[config.mk]
export PLATFORM = asap7
export DESIGN_NAME = gl_fetch_stream
export DESIGN_NICKNAME = d
export VERILOG_FILES = /design/src/rtl/gl_fetch_stream_pkg.sv /design/src/rtl/gl_fetch_stream_cmd_len.sv /design/src/rtl/gl_fetch_stream.sv
export SDC_FILE = /design/constraint.sdc
export NUM_CORES = 1
export LEC_CHECK = 0
export BUFFER_PORTS_ARGS = -buffer_cell BUFx3_ASAP7_75t_R
export CAP_MARGIN = 20
export CORE_MARGIN = 3
export CORE_UTILIZATION = 57
export CORNER = TC
export CTS_BUF_LIST = BUFx2_ASAP7_75t_R
export CTS_CLUSTER_DIAMETER = 10
export DETAILED_ROUTE_END_ITERATION = 12
export PLACE_DENSITY = 0.84
export SYNTH_ARGS = -nofsm -noshare
export SYNTH_HDL_FRONTEND = slang
export SYNTH_SLANG_ARGS = --single-unit
[constraint.sdc]
# times in ps, capacitances in fF
create_clock -name clk -period 550 [get_ports clk]
set_input_delay 165 -clock clk [delete_from_list [all_inputs] [get_ports clk]]
set_output_delay 165 -clock clk [all_outputs]
set_load 10 [all_outputs]
[src/rtl/gl_fetch_stream_pkg.sv]
// Shared constants for the GL command-stream front end: opcodes, packet
// lengths and the default MULTMATRIX header used by the macro rewrite.
package gl_fetch_stream_pkg;

    localparam logic [7:0] OP_VERTEX     = 8'h03;
    localparam logic [7:0] OP_COLOR      = 8'h04;
    localparam logic [7:0] OP_JMP        = 8'h06;
    localparam logic [7:0] OP_MULTMATRIX = 8'h11;
    localparam logic [7:0] OP_LOADMATRIX = 8'h13;
    localparam logic [7:0] OP_ROTATE     = 8'h16;
    localparam logic [7:0] OP_SCALE      = 8'h17;
    localparam logic [7:0] OP_TRANSLATE  = 8'h18;
    localparam logic [7:0] OP_VIEWPORT   = 8'h19;
    localparam logic [7:0] OP_FRUSTUM    = 8'h1A;
    localparam logic [7:0] OP_ORTHO      = 8'h1B;

    // Packet lengths including the header word
    localparam logic [4:0] LEN_1   = 5'd1;
    localparam logic [4:0] LEN_VTX = 5'd4;
    localparam logic [4:0] LEN_VP  = 5'd5;
    localparam logic [4:0] LEN_MAT = 5'd17;

    localparam logic [31:0] MULT_HDR_DEF = 32'h80001011;

endpackage

[src/rtl/gl_fetch_stream_cmd_len.sv]
// Combinational opcode decode: packet length, transform-macro flag, JMP flag.
module gl_fetch_stream_cmd_len
    import gl_fetch_stream_pkg::*;
(
    input  logic [7:0] opcode,
    output logic [4:0] len,
    output logic       is_macro,
    output logic       is_jmp
);

    // Length table; unknown opcodes are single-word packets
    always_comb begin
        len      = LEN_1;
        is_macro = 1'b0;
        is_jmp   = 1'b0;
        case (opcode)
            OP_VERTEX, OP_COLOR:                  len = LEN_VTX;
            OP_MULTMATRIX, OP_LOADMATRIX:         len = LEN_MAT;
            OP_ROTATE, OP_SCALE, OP_TRANSLATE,
            OP_FRUSTUM, OP_ORTHO: begin
                len      = LEN_MAT;
                is_macro = 1'b1;
            end
            OP_VIEWPORT:                          len = LEN_VP;
            OP_JMP:                               is_jmp = 1'b1;
            default: ;
        endcase
    end

endmodule

[src/rtl/gl_fetch_stream.sv]
// Command-stream fetch unit: reads one header per packet from the command
// BRAM, sizes the packet, optionally rewrites transform macros, follows JMP
// and redirect, and hands the header to gl_decode over valid/ready.
module gl_fetch_stream
    import gl_fetch_stream_pkg::*;
#(
    parameter int               WIDTH       = 32,
    parameter int               ADDR_W      = 16,
    parameter int               TEXT_START  = 0,
    parameter logic [WIDTH-1:0] RESET_VALUE = '0,
    parameter int               RD_LAT      = 1,
    parameter int               MACRO_EN    = 1,
    parameter logic [WIDTH-1:0] MULT_HDR    = WIDTH'(MULT_HDR_DEF)
) (
    input  logic              clk,
    input  logic              reset,
    input  logic              run,
    input  logic              redirect,
    input  logic [ADDR_W-1:0] redirect_addr,
    output logic              mem_en,
    output logic [ADDR_W-1:0] mem_addr,
    input  logic [WIDTH-1:0]  mem_rdata,
    output logic              out_valid,
    input  logic              out_ready,
    output logic [WIDTH-1:0]  out_inst,
    output logic [ADDR_W-1:0] out_pc,
    output logic [ADDR_W-1:0] out_opnd_addr,
    output logic [4:0]        out_opnd_cnt,
    output logic              busy
);

    typedef enum logic [2:0] {
        ST_IDLE, ST_REQ, ST_WAIT, ST_CAPT, ST_ISSUE
    } state_t;

    localparam logic [ADDR_W-1:0] TS_ADDR   = ADDR_W'(TEXT_START);
    // WAIT covers RD_LAT-1 cycles; the counter runs down to zero inclusive
    localparam logic [1:0]        WAIT_INIT = 2'(RD_LAT > 1 ? RD_LAT - 2 : 0);

    state_t            state;
    logic [ADDR_W-1:0] pc;
    logic [ADDR_W-1:0] next_pc;
    logic [ADDR_W-1:0] cap_next;
    logic [1:0]        wait_cnt;
    logic [4:0]        len;
    logic              is_macro;
    logic              is_jmp;

    gl_fetch_stream_cmd_len u_cmd_len (
        .opcode   (mem_rdata[7:0]),
        .len      (len),
        .is_macro (is_macro),
        .is_jmp   (is_jmp)
    );

    assign mem_addr = pc;
    assign busy     = (state != ST_IDLE);

    // Successor address of the header being captured; JMP field zero-extends
    // or truncates to ADDR_W and the sum wraps modulo 2^ADDR_W
    always_comb begin
        if (is_jmp)
            cap_next = TS_ADDR + ADDR_W'(mem_rdata >> 8);
        else
            cap_next = pc + ADDR_W'(len);
    end

    // Fetch FSM: reset beats redirect, redirect beats normal sequencing
    always_ff @(posedge clk) begin
        if (!reset) begin
            state         <= ST_IDLE;
            pc            <= TS_ADDR;
            next_pc       <= TS_ADDR;
            wait_cnt      <= '0;
            mem_en        <= 1'b0;
            out_valid     <= 1'b0;
            out_inst      <= RESET_VALUE;
            out_pc        <= '0;
            out_opnd_addr <= '0;
            out_opnd_cnt  <= '0;
        end else if (redirect) begin
            // In-flight read data is dropped simply because we restart in REQ
            state     <= ST_REQ;
            pc        <= redirect_addr;
            mem_en    <= 1'b1;
            out_valid <= 1'b0;
        end else begin
            case (state)
                ST_IDLE: begin
                    if (run) begin
                        state  <= ST_REQ;
                        mem_en <= 1'b1;
                    end
                end
                ST_REQ: begin
                    mem_en <= 1'b0;
                    if (RD_LAT > 1) begin
                        state    <= ST_WAIT;
                        wait_cnt <= WAIT_INIT;
                    end else begin
                        state <= ST_CAPT;
                    end
                end
                ST_WAIT: begin
                    if (wait_cnt == 2'd0)
                        state <= ST_CAPT;
                    else
                        wait_cnt <= wait_cnt - 2'd1;
                end
                ST_CAPT: begin
                    // Rewrite touches the header word only; sizing uses the original opcode
                    out_inst      <= (MACRO_EN != 0 && is_macro) ? MULT_HDR : mem_rdata;
                    out_pc        <= pc;
                    out_opnd_addr <= pc + ADDR_W'(1);
                    out_opnd_cnt  <= len - 5'd1;
                    next_pc       <= cap_next;
                    out_valid     <= 1'b1;
                    state         <= ST_ISSUE;
                end
                ST_ISSUE: begin
                    if (out_ready) begin
                        pc        <= next_pc;
                        out_valid <= 1'b0;
                        if (run) begin
                            state  <= ST_REQ;
                            mem_en <= 1'b1;
                        end else begin
                            state <= ST_IDLE;
                        end
                    end
                end
                default: state <= ST_IDLE;
            endcase
        end
    end

endmodule

After elaboration in Yosys (flattened, before gate mapping)
Index checks and enable logic that the tools add are counted.

Input bits: 53. Bits in latches: 0. Flip-flop bits (word level): 108. Memory bits (writable): 0. Logic and storage cells: 77. Memories: 0. Bits in read-only memories: 0.

Divide/modulo/power cells: 0. Multipliers: 0. Shift operators: 0. Magnitude comparators: 0. Multiplexer cells: 20. Equality and inequality tests: 21. Reduce and logical (&&, ||, !) cells: 18. $add $sub $neg: 4. Bitwise logic cells: 3.

Operators by type and width (number): equality test 8 x 5 -> 1 bit (second input constant) (8); 2-to-1 mux 16 bit (4); 2-to-1 mux 32 bit (1); adder 16 x 1 -> 16 bit (second input constant) (1); adder 16 x 5 -> 16 bit (1); equality test 8 x 3 -> 1 bit (second input constant) (2); case mux 3 bit (5 select lines) (1); case mux 5 bit (3 select lines) (1); 2-to-1 mux 3 bit (3); != test 3 bit (second input constant) (3); AND reduction 3 bit (3); equality test 8 x 2 -> 1 bit (second input constant) (1); 2-to-1 mux 1 bit (8); AND reduction 2 bit (4); OR reduction 7 bit (1); equality test 3 x 2 -> 1 bit (second input constant) (2); != test 2 bit (second input constant) (3); nonzero test 2 bit (3); OR reduction 5 bit (1); subtractor 5 x 1 -> 5 bit (second input constant) (1); nonzero test 4 bit (1); OR reduction 2 bit (2); equality test 3 x 1 -> 1 bit (second input constant) (1); equality test 3 bit (second input constant) (1); 7 further kinds (9).

Logic depth before layout (Yosys ltp)
Gate-level depths: netlist of run 1.

Depth after elaboration: 5. Mapped depth: 12. Depth with buffers taken out: 11.

Modules after synthesis
Synthesis of run 1 repeated with hierarchy kept, for this count alone.

Cell total of the unflattened synthesis: 715. Area total of the unflattened synthesis: 85.672 um^2.

Modules (own cells, without submodules): gl_fetch_stream (instances 1, cells each 687, area an instance 83.252 um^2); gl_fetch_stream_cmd_len (instances 1, cells each 28, area an instance 2.420 um^2).

Worst setup path after synthesis of run 1
OpenSTA, ideal clock, no wires.

Path type: input-to-reg. Start: input mem_rdata[2]. End: register next_pc[13]. Path buffers: 2. Path slack: 35.5 ps. Cell stages on the path: 12. Data required time: 532.1 ps. Arrival time: 496.6 ps. Cell sequence: BUFx2 INVx1 OR3x1 AO21x1 AND3x1 FAx1 OR2x2 MAJx2 BUFx6f OR3x1 XNOR2x1 OA21x2.

Longest elaborated chain between the ends: 5. Elaborated cells on any way between the ends: 17. Those cells by class: add/sub: 1; eq/ne: 11; mux: 3; reduce/logical: 2.

RTL lines: from (decl) (RTL line gl_fetch_stream.sv:22) `input logic [WIDTH-1:0] mem_rdata,`; equality test 8 x 5 -> 1 bit, or another cell as far along (RTL line gl_fetch_stream_cmd_len.sv:16) `case (opcode)`; OR reduction 7 bit (no line) / OR reduction 2 bit (equally long branches); case mux 5 bit (3 select lines) (RTL line gl_fetch_stream_cmd_len.sv:16); adder 16 x 5 -> 16 bit (RTL line gl_fetch_stream.sv:65) `cap_next = pc + ADDR_W'(len);`; 2-to-1 mux 16 bit * (RTL line gl_fetch_stream.sv:62) `if (is_jmp)`; to (signal assigned) (RTL line gl_fetch_stream.sv:116) `next_pc <= cap_next;`; to (decl) (RTL line gl_fetch_stream.sv:42) `logic [ADDR_W-1:0] next_pc;`.

Mark *: on every way between the ends. The rest lies on a longest branch, timed or not. A chain may end at the register's enable or synchronous reset.

Worst setup path in the final report of run 1
Start: input mem_rdata[7]. End: register next_pc[14].

Same word-level chain as after synthesis.

==> summary by stage, run 1 <==
STA
Headroom to the max-slew limit came out at between 20% and 30%. The final number of max-transition violations is 0. Clock skew on the completed layout was measured at 7.47 ps. The final number of hold-violating endpoints is 0. Setup repair after global routing left no endpoint under its margin. Setup total negative slack on the finished layout was measured at 0 ps.

The share of the cycle needed by the critical path after routing is a little over four fifths. Setup violations remaining at the end of the flow were counted as 0. The maximum frequency from static timing analysis is 2.17 GHz.

The actual transition at the worst max-transition pin is 243 ps. The routed design could run at a clock period as short as 462 ps.

Die
Pin placement for this block handled roughly 140 I/O pins. The vertical die dimension is 17.8 um. The total area inside the core boundary comes to 133 um^2. The die extent in x is 17.8 um. For this configuration, the core starts out at a cell density of ~60%. The overall die area is 318 um^2. The row count is 42.

Clocking
Buffers inserted during clock tree synthesis total 9. The clock latency on the worst-skew pair is about 73 ps. Clock-pin slew was measured on the worst setup and hold paths at 46 ps.

The clock drives 106 sinks. The count of buffers added by post-CTS timing repair for setup is 0. TritonCTS built the clock tree.

Post-CTS repair changed the size of 0 cells. The buffer depth of the longest clock path is 2. In this run the clock root is driven by a BUFx2. In this run the number of H-tree levels came out at 3. Buffers inserted to repair hold after CTS numbered 0.

Routing
The sum of routed wire length over all layers is 2.08 mm. The final route contains ~6,300 vias. In the routed layout, each cell is associated on average with a via count of 7.21. Dividing the detail-routed wire length by the instance count gives 2.40 um. The remaining design rule violation count is 0. The detail route stage leaves a number of antenna-violating nets equal to 0. The detailed router finished its first iteration with 184 violations. The pre-antenna-repair detailed-routing pass consisted of 4 iterations.

Global route
The via count of the first global-routing pass is 5,703. The first global-routing pass estimated 3.10 mm of wire. The total track usage is 7.64%. Global routing finished with a remaining overflow of 0.

Entering global routing, the biggest net connects 98 pins.

Min path
The min-delay analysis places its worst path in the category register to register. The worst hold path startpoint is out_inst[0].

Synthesis
The synthesized netlist occupies a cell area of 79.9 um^2. The synthesized design devotes to its leading area cell type 38.7% of total area. The synthesized netlist cell count is 677. Of all flip-flops after synthesis, the portion carrying an async set or reset was 0%. The synthesized area per cell is 0.118 um^2. The synthesized netlist contains 31 unique library cells.

The dominant cell type by area after synthesis is DFFHQNx1. For this run, the number of Yosys warnings is 1. Among all flip-flop cells after synthesis, the most frequent one is DFFHQNx1. In the post-synthesis netlist, the cell with the most instances is INVx1. In this run, synthesis produced a sequential element count of 106. The fraction of the yosys area taken by sequential cells is 38.7%.

By area the synthesized netlist is led by DFFHQNx1 39%, OA211x2 10%, AO21x1 6.5%, INVx1 6.3%, AND2x2 5.5%. Ranked by instance count, the synthesized netlist is headed by 115 x INVx1, 106 x DFFHQNx1, 70 x OA211x2. The number of nets handed over by synthesis was 731.

Worst setup path
The data required time at the worst endpoint is a little over 600 ps. Tracing the worst setup path back leads to its startpoint at mem_rdata[7]. The worst setup path is of the primary input to register kind. The critical path capture point type is a register. The arrival time of the worst setup path is about 520 ps.

In this run the worst path has a maximum fanout of 12. The origin of the critical flop-to-flop path is state[2]. The sort of element at the start of the critical path is a primary input.

Layout
The ratio of cells with drive above 1 in the final layout is 43.1%. Compared with the post-synthesis result, the final layout area differs by 15.4%. 0 antenna diodes ended up in the layout. The final core utilization is 69.1%. In the final design database the tool counted 834 nets.

Place
The routability-driven placement congestion ratio is 0.549. The detailed placement HPWL is between 1.5 and 2 mm. The count of input and output buffers is between 100 and 150.

Pwr
Power spread over the standard cell area amounts to 4520 nW/um^2. Across the VDD grid, the largest voltage drop is about 2000 uV. The leakage power total is 0.0978 uW.

Outcome
The run finished with clean final reports.

Flow run
The count of maximum capacitance violations is 0.
[where the power goes]
part	internal, uW	leakage, uW	switching [uW]
logic	33.1	0.0733	44.6
registers	234	0.0234	6.38
clock network	22.8	0.00114	76.6
[path summary, 6_finish.rpt]
| path | end | slack (ps) | cells after the start |
|---|---|---|---|
| setup reg to reg | out_opnd_cnt[2] | 140 | 7 |
| hold / removal | out_inst[0] | 58 | 1 |
| hold reg to reg | out_inst[0] | 58 | 1 |
| setup / recovery | next_pc[14] | 88 | 11 |
[sequential cells by signal, indices dropped and copies added, names as in the netlist, 2 cells and up]
signal / count
out_inst: 32
mem_addr: 16
next_pc: 16
out_opnd_addr: 16
out_pc: 16
out_opnd_cnt: 3
state: 3
wait_cnt: 2
[cell type report]
type,count,area [um^2]
clock buffer,10,0.729
clock inverter,6,0.437
inverter,115,5.03
multi-input combinational,401,39.8
tie,1,0.0437
fill,734,41.3
timing repair buffer,146,12.8
tap,84,2.45
sequential,106,30.9
[metrics by stage]
stage | total power (uW) | hold WS, ps | instance area, um^2 | worst slack, ps | cells
final | 417 | 58.3 | 92.2 | 88.3 | 869
after global routing | 428 | 61.7 | 92.2 | 91.3 | 869
after CTS | 418 | 58.4 | 92.2 | 94.4 | 869
after detailed placement | 329 | 59.1 | 91.1 | 13.0 | 853
after global placement | 328 | 58.8 | 91.1 | 20.0 | 853
after floorplan | 308 | 56.4 | 79.9 | 35.5 | 677
[cells by family after synthesis]
| logic type | after synthesis | share of synthesized area [%] |
|---|---|---|
| and+or+nand+nor | 211 | 23.5 |
| AOI/OAI and AO/OA | 173 | 22.9 |
| buffers and inverters | 169 | 11.4 |
| DFF | 106 | 38.7 |
| xor gates and xnor gates | 15 | 3.05 |
| adders and majority gates | 2 | 0.420 |
| other | 1 | 0.0547 |
[layout by cell type, fill, tap and decap left out, types with 7 or more instances in the layout]
cell type and count:
BUFx3 146, INVx1 115, OAI21x1 11, OA211x2 70
OR2x2 14, NAND2x1 46, AO21x1 59, NOR2x1 7
XNOR2x2 11, DFFHQNx1 106, AND2x2 50, AND3x1 33
BUFx2 10, OR3x1 49, OA21x2 25
[worst max-delay path, stage by stage]
cell and delay (ps):
BUFx3 15, OR3x1 35, OR3x1 37, AO21x1 32, OAI21x1 15, FAx1 30, OR2x2 41, MAJx2 52
OR4x1 46, XNOR2x2 30, OA21x2 20
[routing by layer]
layer | up-vias | track usage (%) | wire length [um]
M7 | - | 0 | 0
M6 | 0 | 0 | 0
M5 | 0 | 4.61 | 192
M4 | 122 | 3.50 | 263
M3 | 467 | 14.8 | 956
M2 | 3252 | 14.7 | 671
M1 | 2421 | - | -
No activity file was read; power rests on OpenSTA's default activity.
==> run 2: changes to the inputs <==
- ABC_AREA: not set -> 1
- clock period: 550 -> 450 ps (I/O delays scaled with it)
==> summary by stage, run 2 <==
Synthesis
For this run, the leading register cell type out of synthesis is DFFHQNx1. Counting every net in the synthesized netlist gives 722. The cell area after synthesis is 81.1 um^2. The most repeated cell in the gate-level netlist after synthesis is INVx1. The commonest cells after synthesis are 108 x INVx1, 106 x DFFHQNx1, 75 x OA21x2.

After synthesis, flip-flops and latches occupy 38.1% of the total area. The synthesized flop and latch total is approximately 110. The synthesized netlist contains 32 unique library cells.

Ranked by total cell area, the synthesized netlist is headed by DFFHQNx1 38%, OA21x2 9.4%, AO21x1 7.2%, INVx1 5.8%, AOI21x1 5.8%. The top cell type by area accounts for between 30% and 40% of the synthesized area. Counting flops with an async set or reset pin after synthesis yields a share of 0%. A synthesized cell averages 0.121 um^2.

The biggest area contributor in the post-synthesis netlist is DFFHQNx1. The synthesis warning total is 1. The synthesized netlist cell count is about 670.

Place
The count of input and output buffers is 139. Summing all placed instances gives a cell area of 94.9 um^2. The worst setup slack before clock tree synthesis is -28.5 ps.

Detailed placement finished with a half-perimeter wire length of between 1.5 and 2 mm. Routability-driven placement finished with a final weighted congestion of around 0.58.

Global route
The via count of the first global-routing pass is 5,794. Across every metal layer, demand over resource in global routing totals 7.75%. Entering global routing, the biggest net connects 76 pins. The first global-routing pass estimated between 3 and 4 mm of wire. The overall overflow remaining after global route is 0.

Worst setup path
The largest fanout on the critical path is 5. The data required time at the worst endpoint is 505 ps. The sort of element at the start of the critical path is a primary input. The worst register-to-register path has a setup slack of 96 ps.

The worst stage delay on the critical path is around 33 ps. The arrival time of the worst setup path is 459 ps. The count of cells along the worst register-to-register path is 10. The library cell contributing the largest single delay on the critical path is FAx1. STA classifies the critical path endpoint as a register.

The worst reg2reg path endpoint is next_pc[15]. The worst register-to-register path begins at mem_addr[0]. Traced cell by cell, the critical path runs through BUFx3 -> INVx8 -> AND3x1 -> AO21x1 -> AND3x4 -> INVx3 -> AND2x4 -> FAx1 -> NOR2x1 -> OAI21x1 -> AOI21x1 -> NAND2x1 -> AND2x2 -> OAI21x1 -> AOI21x1. The kind of critical path is primary input to register.

Clocking
TritonCTS built the clock tree. The clock-pin transition on the worst setup and hold timing paths is 49 ps. The clock latency on the worst-skew pair is about 74 ps. The post-CTS resize count is 0.

Buffers added to address setup during post-CTS repair amount to 0. The cts-stage hold buffer count is 0. The clock net in this run drives a total of 106 sinks.

The tree is rooted in a BUFx2. The number of CTS-inserted buffers is 9. The H-tree was split into 3 levels. In this run the deepest clock path goes through 2 buffers.

Min path
The worst hold path terminates at wait_cnt[1]. The startpoint identified for the worst hold timing path is wait_cnt[1]. The worst hold path cell count is 2.

The class of the tightest hold or removal check is register to register.

STA
Adding up every negative setup slack in the final design gives 0 ps. For the pin with the worst max-slew slack, the measured transition is 178 ps. For the final database, setup skew stands at 8.47 ps.

The number of failing setup endpoints in the final timing report is 0. The smallest clock period supported by the final layout is computed as 404 ps. The worst path meets setup with 46.0 ps of slack. The share of the cycle needed by the critical path after routing is about 90%. In this run the tightest slew margin relative to its limit is 44.3%. The maximum frequency from static timing analysis is approximately 2.5 GHz. Setup repair after global routing left no endpoint under its margin.

The final number of max-transition violations is 0. The final number of hold-violating endpoints was 0.

Die
The effective utilization at floorplan is 58.8%. Measured along the x axis, the die boundary spans 17.9 um. In this run the core area contains 43 standard-cell rows.

The area inside the core boundary is 138 um^2. In this run the vertical extent of the chip is 17.9 um. The floorplan step defined a die boundary enclosing around 320 um^2. 141 I/O pins were placed.

Layout
From synthesis to final layout, the design area changed by 18.5%. After routing the design area is between 90 and 100 um^2. The number of flip-flops in the largest register is 32. The leading cell type in the layout, fill and taps excluded is BUFx3. The final layout contains 851 nets.

Once layout is complete, the utilization of the core stands at between 60 and 70%. The ratio of cells with drive above 1 in the final layout is 44.1%. The register with the highest flop count is out_inst. The layout has around 750 filler cells. The final antenna diode count is 0.

In the layout the commonest cells are 161 x BUFx3, 106 x INVx1, 106 x DFFHQNx1.

Routing
The average via count per standard cell is 7.17. In this run the remaining antenna-violating nets after routing total 0. The number of design-rule violations left by the first detailed-router iteration is 162. The number of iterations in the first detailed-routing pass is 3. The average wire length per cell after detail routing is 2.38 um.

For this block, the routed nets add up to 2.12 mm of wire. The detailed router placed 6,370 vias in this run. For this run, design rule violations remaining after detail routing come to 0.

Outcome
The flow ran to the end, and the final reports show no timing, DRC or antenna violations.

Pwr
For this design the ratio of total power to cell area is 5270 nW/um^2. VDD sags by at most 2630 uV. Summed over all cells, the static leakage comes to 0.102 uW.

Flow run
The tool flagged a number of max-cap violations equal to 0.
## run 2: cell types whose count changed in the layout (fill, tap and decap cells not counted), moves of 13 or more
cell     before  now
AOI21x1       2   40
OR2x2        14    1
NOR2x1        7   26
AND2x2       50   31
BUFx3       146  161
NAND2x1      46   21
OR3x1        49   16
OA21x2       25   75
OA211x2      70   28
## run 2: power by group
part / total, uW / internal, uW / switching (uW)
sequential: 288 / 284 / 4.07
clock: 120 / 27.8 / 92.6
combinational: 97.3 / 38.1 / 59.1
total: 506 / 350 / 156
## run 2: worst max-delay path, delay by kind of cell
kind            cells  cell delay, ps
compound gates      5              96
simple gates        6             154
buf+inv             3              37
fa+ha+maj           1              33
## run 2: logic make-up (layout without fill, tap and decap cells)
family                   Yosys count  after routing  synth area share, %
AO/OA/AOI/OAI                    247            247                 32.3
XOR/XNOR                          16             16                 3.18
adder cells (fa/ha/maj)            1              1                0.252
buffers and inverters            165            299                 11.0
flip-flops                       106            106                 38.1
other                              1              1               0.0540
AND/OR/NAND/NOR                  132            132                 15.1
## run 2: worst max path at each step
stage,start,to,slack (ps),cells after the start
after floorplan,mem_rdata[2],next_pc[15],-7,14
after global placement,mem_rdata[2],next_pc[15],-21,15
after detailed placement,mem_rdata[2],next_pc[15],-28,15
after CTS,mem_rdata[2],next_pc[15],49,15
after global routing,mem_rdata[2],next_pc[15],42,15
final,mem_rdata[2],next_pc[15],46,15
## run 2: final cells by class
cell class	count	area (um^2)	share of cell area (%)
multi-input cells	396	41.4	43.1
flip-flops and latches	106	30.9	32.2
repair buffers	164	14.5	15.1
inverters	119	5.55	5.78
well taps	86	2.51	2.61
clock buffers	10	0.729	0.759
clock inverters	6	0.437	0.455
tie cells	1	0.0437	0.0455
## run 2: layer usage
metal	up-vias	routed length [um]	GRT usage, %
M1	2437	-	-
M5	2	165	3.93
M4	120	315	4.13
M6	0	0	0
M2	3342	672	15.1
M3	469	963	14.8
M7	-	0	0
## run 2: per-stage QoR
step           cells  hold slack (ps)  total power, uW
2_1_floorplan    668             59.4              371
3_3_place_gp     872             62.3              398
3_5_place_dp     872             62.2              399
4_1_cts          888             61.1              507
5_1_grt          888             63.4              520
6_report         888             62.0              506
==> run 3: changes to the inputs <==
- CELL_PAD_IN_SITES_DETAIL_PLACEMENT: not set -> 0
- CELL_PAD_IN_SITES_GLOBAL_PLACEMENT: not set -> 1
- CORE_UTILIZATION: 57 -> 44
- PLACE_DENSITY: 0.84 -> not set
- PLACE_DENSITY_LB_ADDON: not set -> 0.1
==> summary by stage, run 3 (same netlist as run 2, synthesis figures left out) <==
Worst setup path
Walking the worst path, the cells encountered are BUFx3 -> INVx8 -> AND3x1 -> AO21x1 -> AND3x4 -> INVx3 -> AND2x4 -> FAx1 -> NOR2x1 -> OAI21x1 -> BUFx3 -> AOI21x1 -> XOR2x2 -> OAI21x1 -> AOI21x1. The worst setup path is of the primary input to register kind. In this design, the stage delay of the slowest critical-path cell is 39 ps. The library cell contributing the largest single delay on the critical path is XOR2x2. The data required time at the worst endpoint is 505 ps. The largest fanout on the critical path is 5. STA classifies the critical path startpoint as a primary input.

The arrival time of the worst setup path is 459 ps. The worst setup path is captured at a register.

Global route
The overall overflow remaining after global route is 0. The global routing stage identified its most utilized layer as M2. The first global-routing pass estimated 3.33 mm of wire. The M3 demand-to-capacity share in global routing is 12.3%. The via count of the first global-routing pass is 5,807. For this run, global-route usage on M2 was measured as about 15%. Global routing used under 10% of the available tracks across all layers.

Entering global routing, the biggest net connects 74 pins. For this run, global-route usage on M4 was measured as 3.06%.

Clocking
The clock tree from TritonCTS is done. In this run the post-CTS setup repair buffer count came out at 0. The number of levels the H-tree was split into is 3. The number of CTS-inserted buffers is 9.

The buffer depth of the longest clock path is 2. The clock-pin transition on the worst setup and hold timing paths is between 50 and 60 ps. Post-CTS repair changed the size of 0 cells. The tree is rooted in a BUFx2.

After clock tree synthesis, the flow added hold-fix buffers numbering 0. At the later pin of the worst-skew pair, clock insertion delay measures 74 ps. The clock drives 106 sinks.

Routing
The remaining design rule violation count is 0. The total via count after detailed routing is approximately 6,300. After detailed routing, the total wire length is 2.21 mm. Dividing the detail-routed via count by the number of cells gives 6.93. The number of design-rule violations left by the first detailed-router iteration is 166. The count of nets left with antenna violations after detail routing is 0. The number of iterations in the first detailed-routing pass is 3.

The average wire length per cell after detail routing is 2.44 um.

Place
The detailed placement HPWL is between 1.5 and 2 mm. The count of input and output buffers is 139. The worst setup slack before clock tree synthesis is -24.1 ps.

After detailed placement, the total cell area comes to 95.6 um^2. At the end of routability-driven placement, the weighted congestion stood at 0.571.

Layout
Leaving out fill and tap cells, the most frequent cell in the layout is BUFx3. In the final design database the tool counted roughly 860 nets. The final antenna diode count is 0. The library cells used most frequently in the layout, excluding fill and tap cells, are 165 x BUFx3, 106 x INVx1, 106 x DFFHQNx1.

The design area is 97.0 um^2. The area growth from synthesis to layout is 19.7%. The post-route netlist has 44.4% of its cells at a drive strength greater than 1. The register with the most flip-flops in the layout has 32 of them.

The filler cell count is 1,019. Counting flops per register, the top entry is out_inst.

STA
The final number of max-transition violations is 0. The final critical path takes up approximately nine tenths of the cycle. The final number of hold-violating endpoints was 0. Measured against its own limit, the worst slew margin works out to 52.0%.

The minimum clock period is 404 ps. The final worst hold slack is 59.4 ps. The clock arrives with 7.67 ps of skew.

The actual transition at the worst max-transition pin is 154 ps. Setup violations remaining at the end of the flow were counted as 0. Static timing analysis puts the maximum clock frequency at 2.47 GHz. Setup repair after global routing left no endpoint under its margin.

The worst setup slack after layout is 45.9 ps. In the final timing run, aggregate negative setup slack is 0 ps.

Pwr
The share of power burned in combinational logic is 19.0%. The portion of total power attributed to the clock network is 24.9%. The reported net switching power is 162 uW. The completed layout was analyzed and its total power is 514 uW. The leakage power total is roughly 0.10 uW.

The switching share of power is 31.5%. Per report_power, the sequential group accounts for 56.1% of the total. Power spread over the standard cell area amounts to 5290 nW/um^2. Internal power comes to 352 uW. The highest ir drop seen on vdd is 1600 uV.

Outcome
The flow ran to the end, and the final reports show no timing, DRC or antenna violations.

Die
For this design the top-level I/O count stands at between 100 and 150. The core region is 179 um^2. The die covers 383 um^2. From bottom edge to top edge, the die measures 19.6 um.

The die is 19.6 um wide. The initial utilization of the core area, before any placement, comes to 45.4%. The row count is 49.

Min path
The class of the tightest hold or removal check is register to register.

Flow run
Max-cap violations in this run came to 0.
run 3: critical path, delay by kind of cell:
family                   cells  cell delay, ps
adder cells (fa/ha/maj)      1              30
buffers and inverters        4              65
AO/OA/AOI/OAI                5              84
AND/OR/NAND/NOR              4             103
XOR/XNOR                     1              39
run 3: path summary, 6_finish.rpt:
path	from	endpoint	slack (ps)	depth (start not counted)
worst max-delay path	mem_rdata[2]	next_pc[13]	46	15
worst min-delay path	next_pc[12]	mem_addr[12]	59	2
worst max register to register	mem_addr[0]	next_pc[13]	93	10
worst min register to register	next_pc[12]	mem_addr[12]	59	2
run 3: routing by layer:
metal | routed length, um | vias up | share of wire, %
M6 | 0 | 0 | 0
M5 | 160 | 2 | 7.2
M4 | 251 | 108 | 11
M2 | 857 | 3360 | 39
M7 | 0 | - | 0
M3 | 937 | 353 | 42
M1 | - | 2443 | -
run 3: cell type report:
cell class / instances / area, um^2 / area share, %
clock inverter: 6 / 0.700 / 0.721
timing repair buffer: 168 / 14.9 / 15.3
multi-input combinational: 396 / 41.4 / 42.6
tie: 1 / 0.0437 / 0.0451
clock buffer: 10 / 0.729 / 0.751
sequential: 106 / 30.9 / 31.9
inverter: 119 / 5.55 / 5.72
tap: 98 / 2.86 / 2.94
run 3: metrics by stage:
| step | util [%] | std cells |
|---|---|---|
| 3_5_place_dp | 53.5 | 888 |
| 3_3_place_gp | 53.5 | 888 |
| 5_1_grt | 54.3 | 904 |
| 6_report | 54.3 | 904 |
| 4_1_cts | 54.3 | 904 |
| 2_1_floorplan | - | 668 |
run 3: power groups by stage:
stage | sequential, uW | clock (uW) | combinational, uW
floorplan | 301 | 0 | 70.4
global placement | 301 | 0 | 97.8
detailed placement | 301 | 0 | 98.3
CTS | 288 | 129 | 98.6
global route | 289 | 137 | 102
finish | 288 | 128 | 97.6
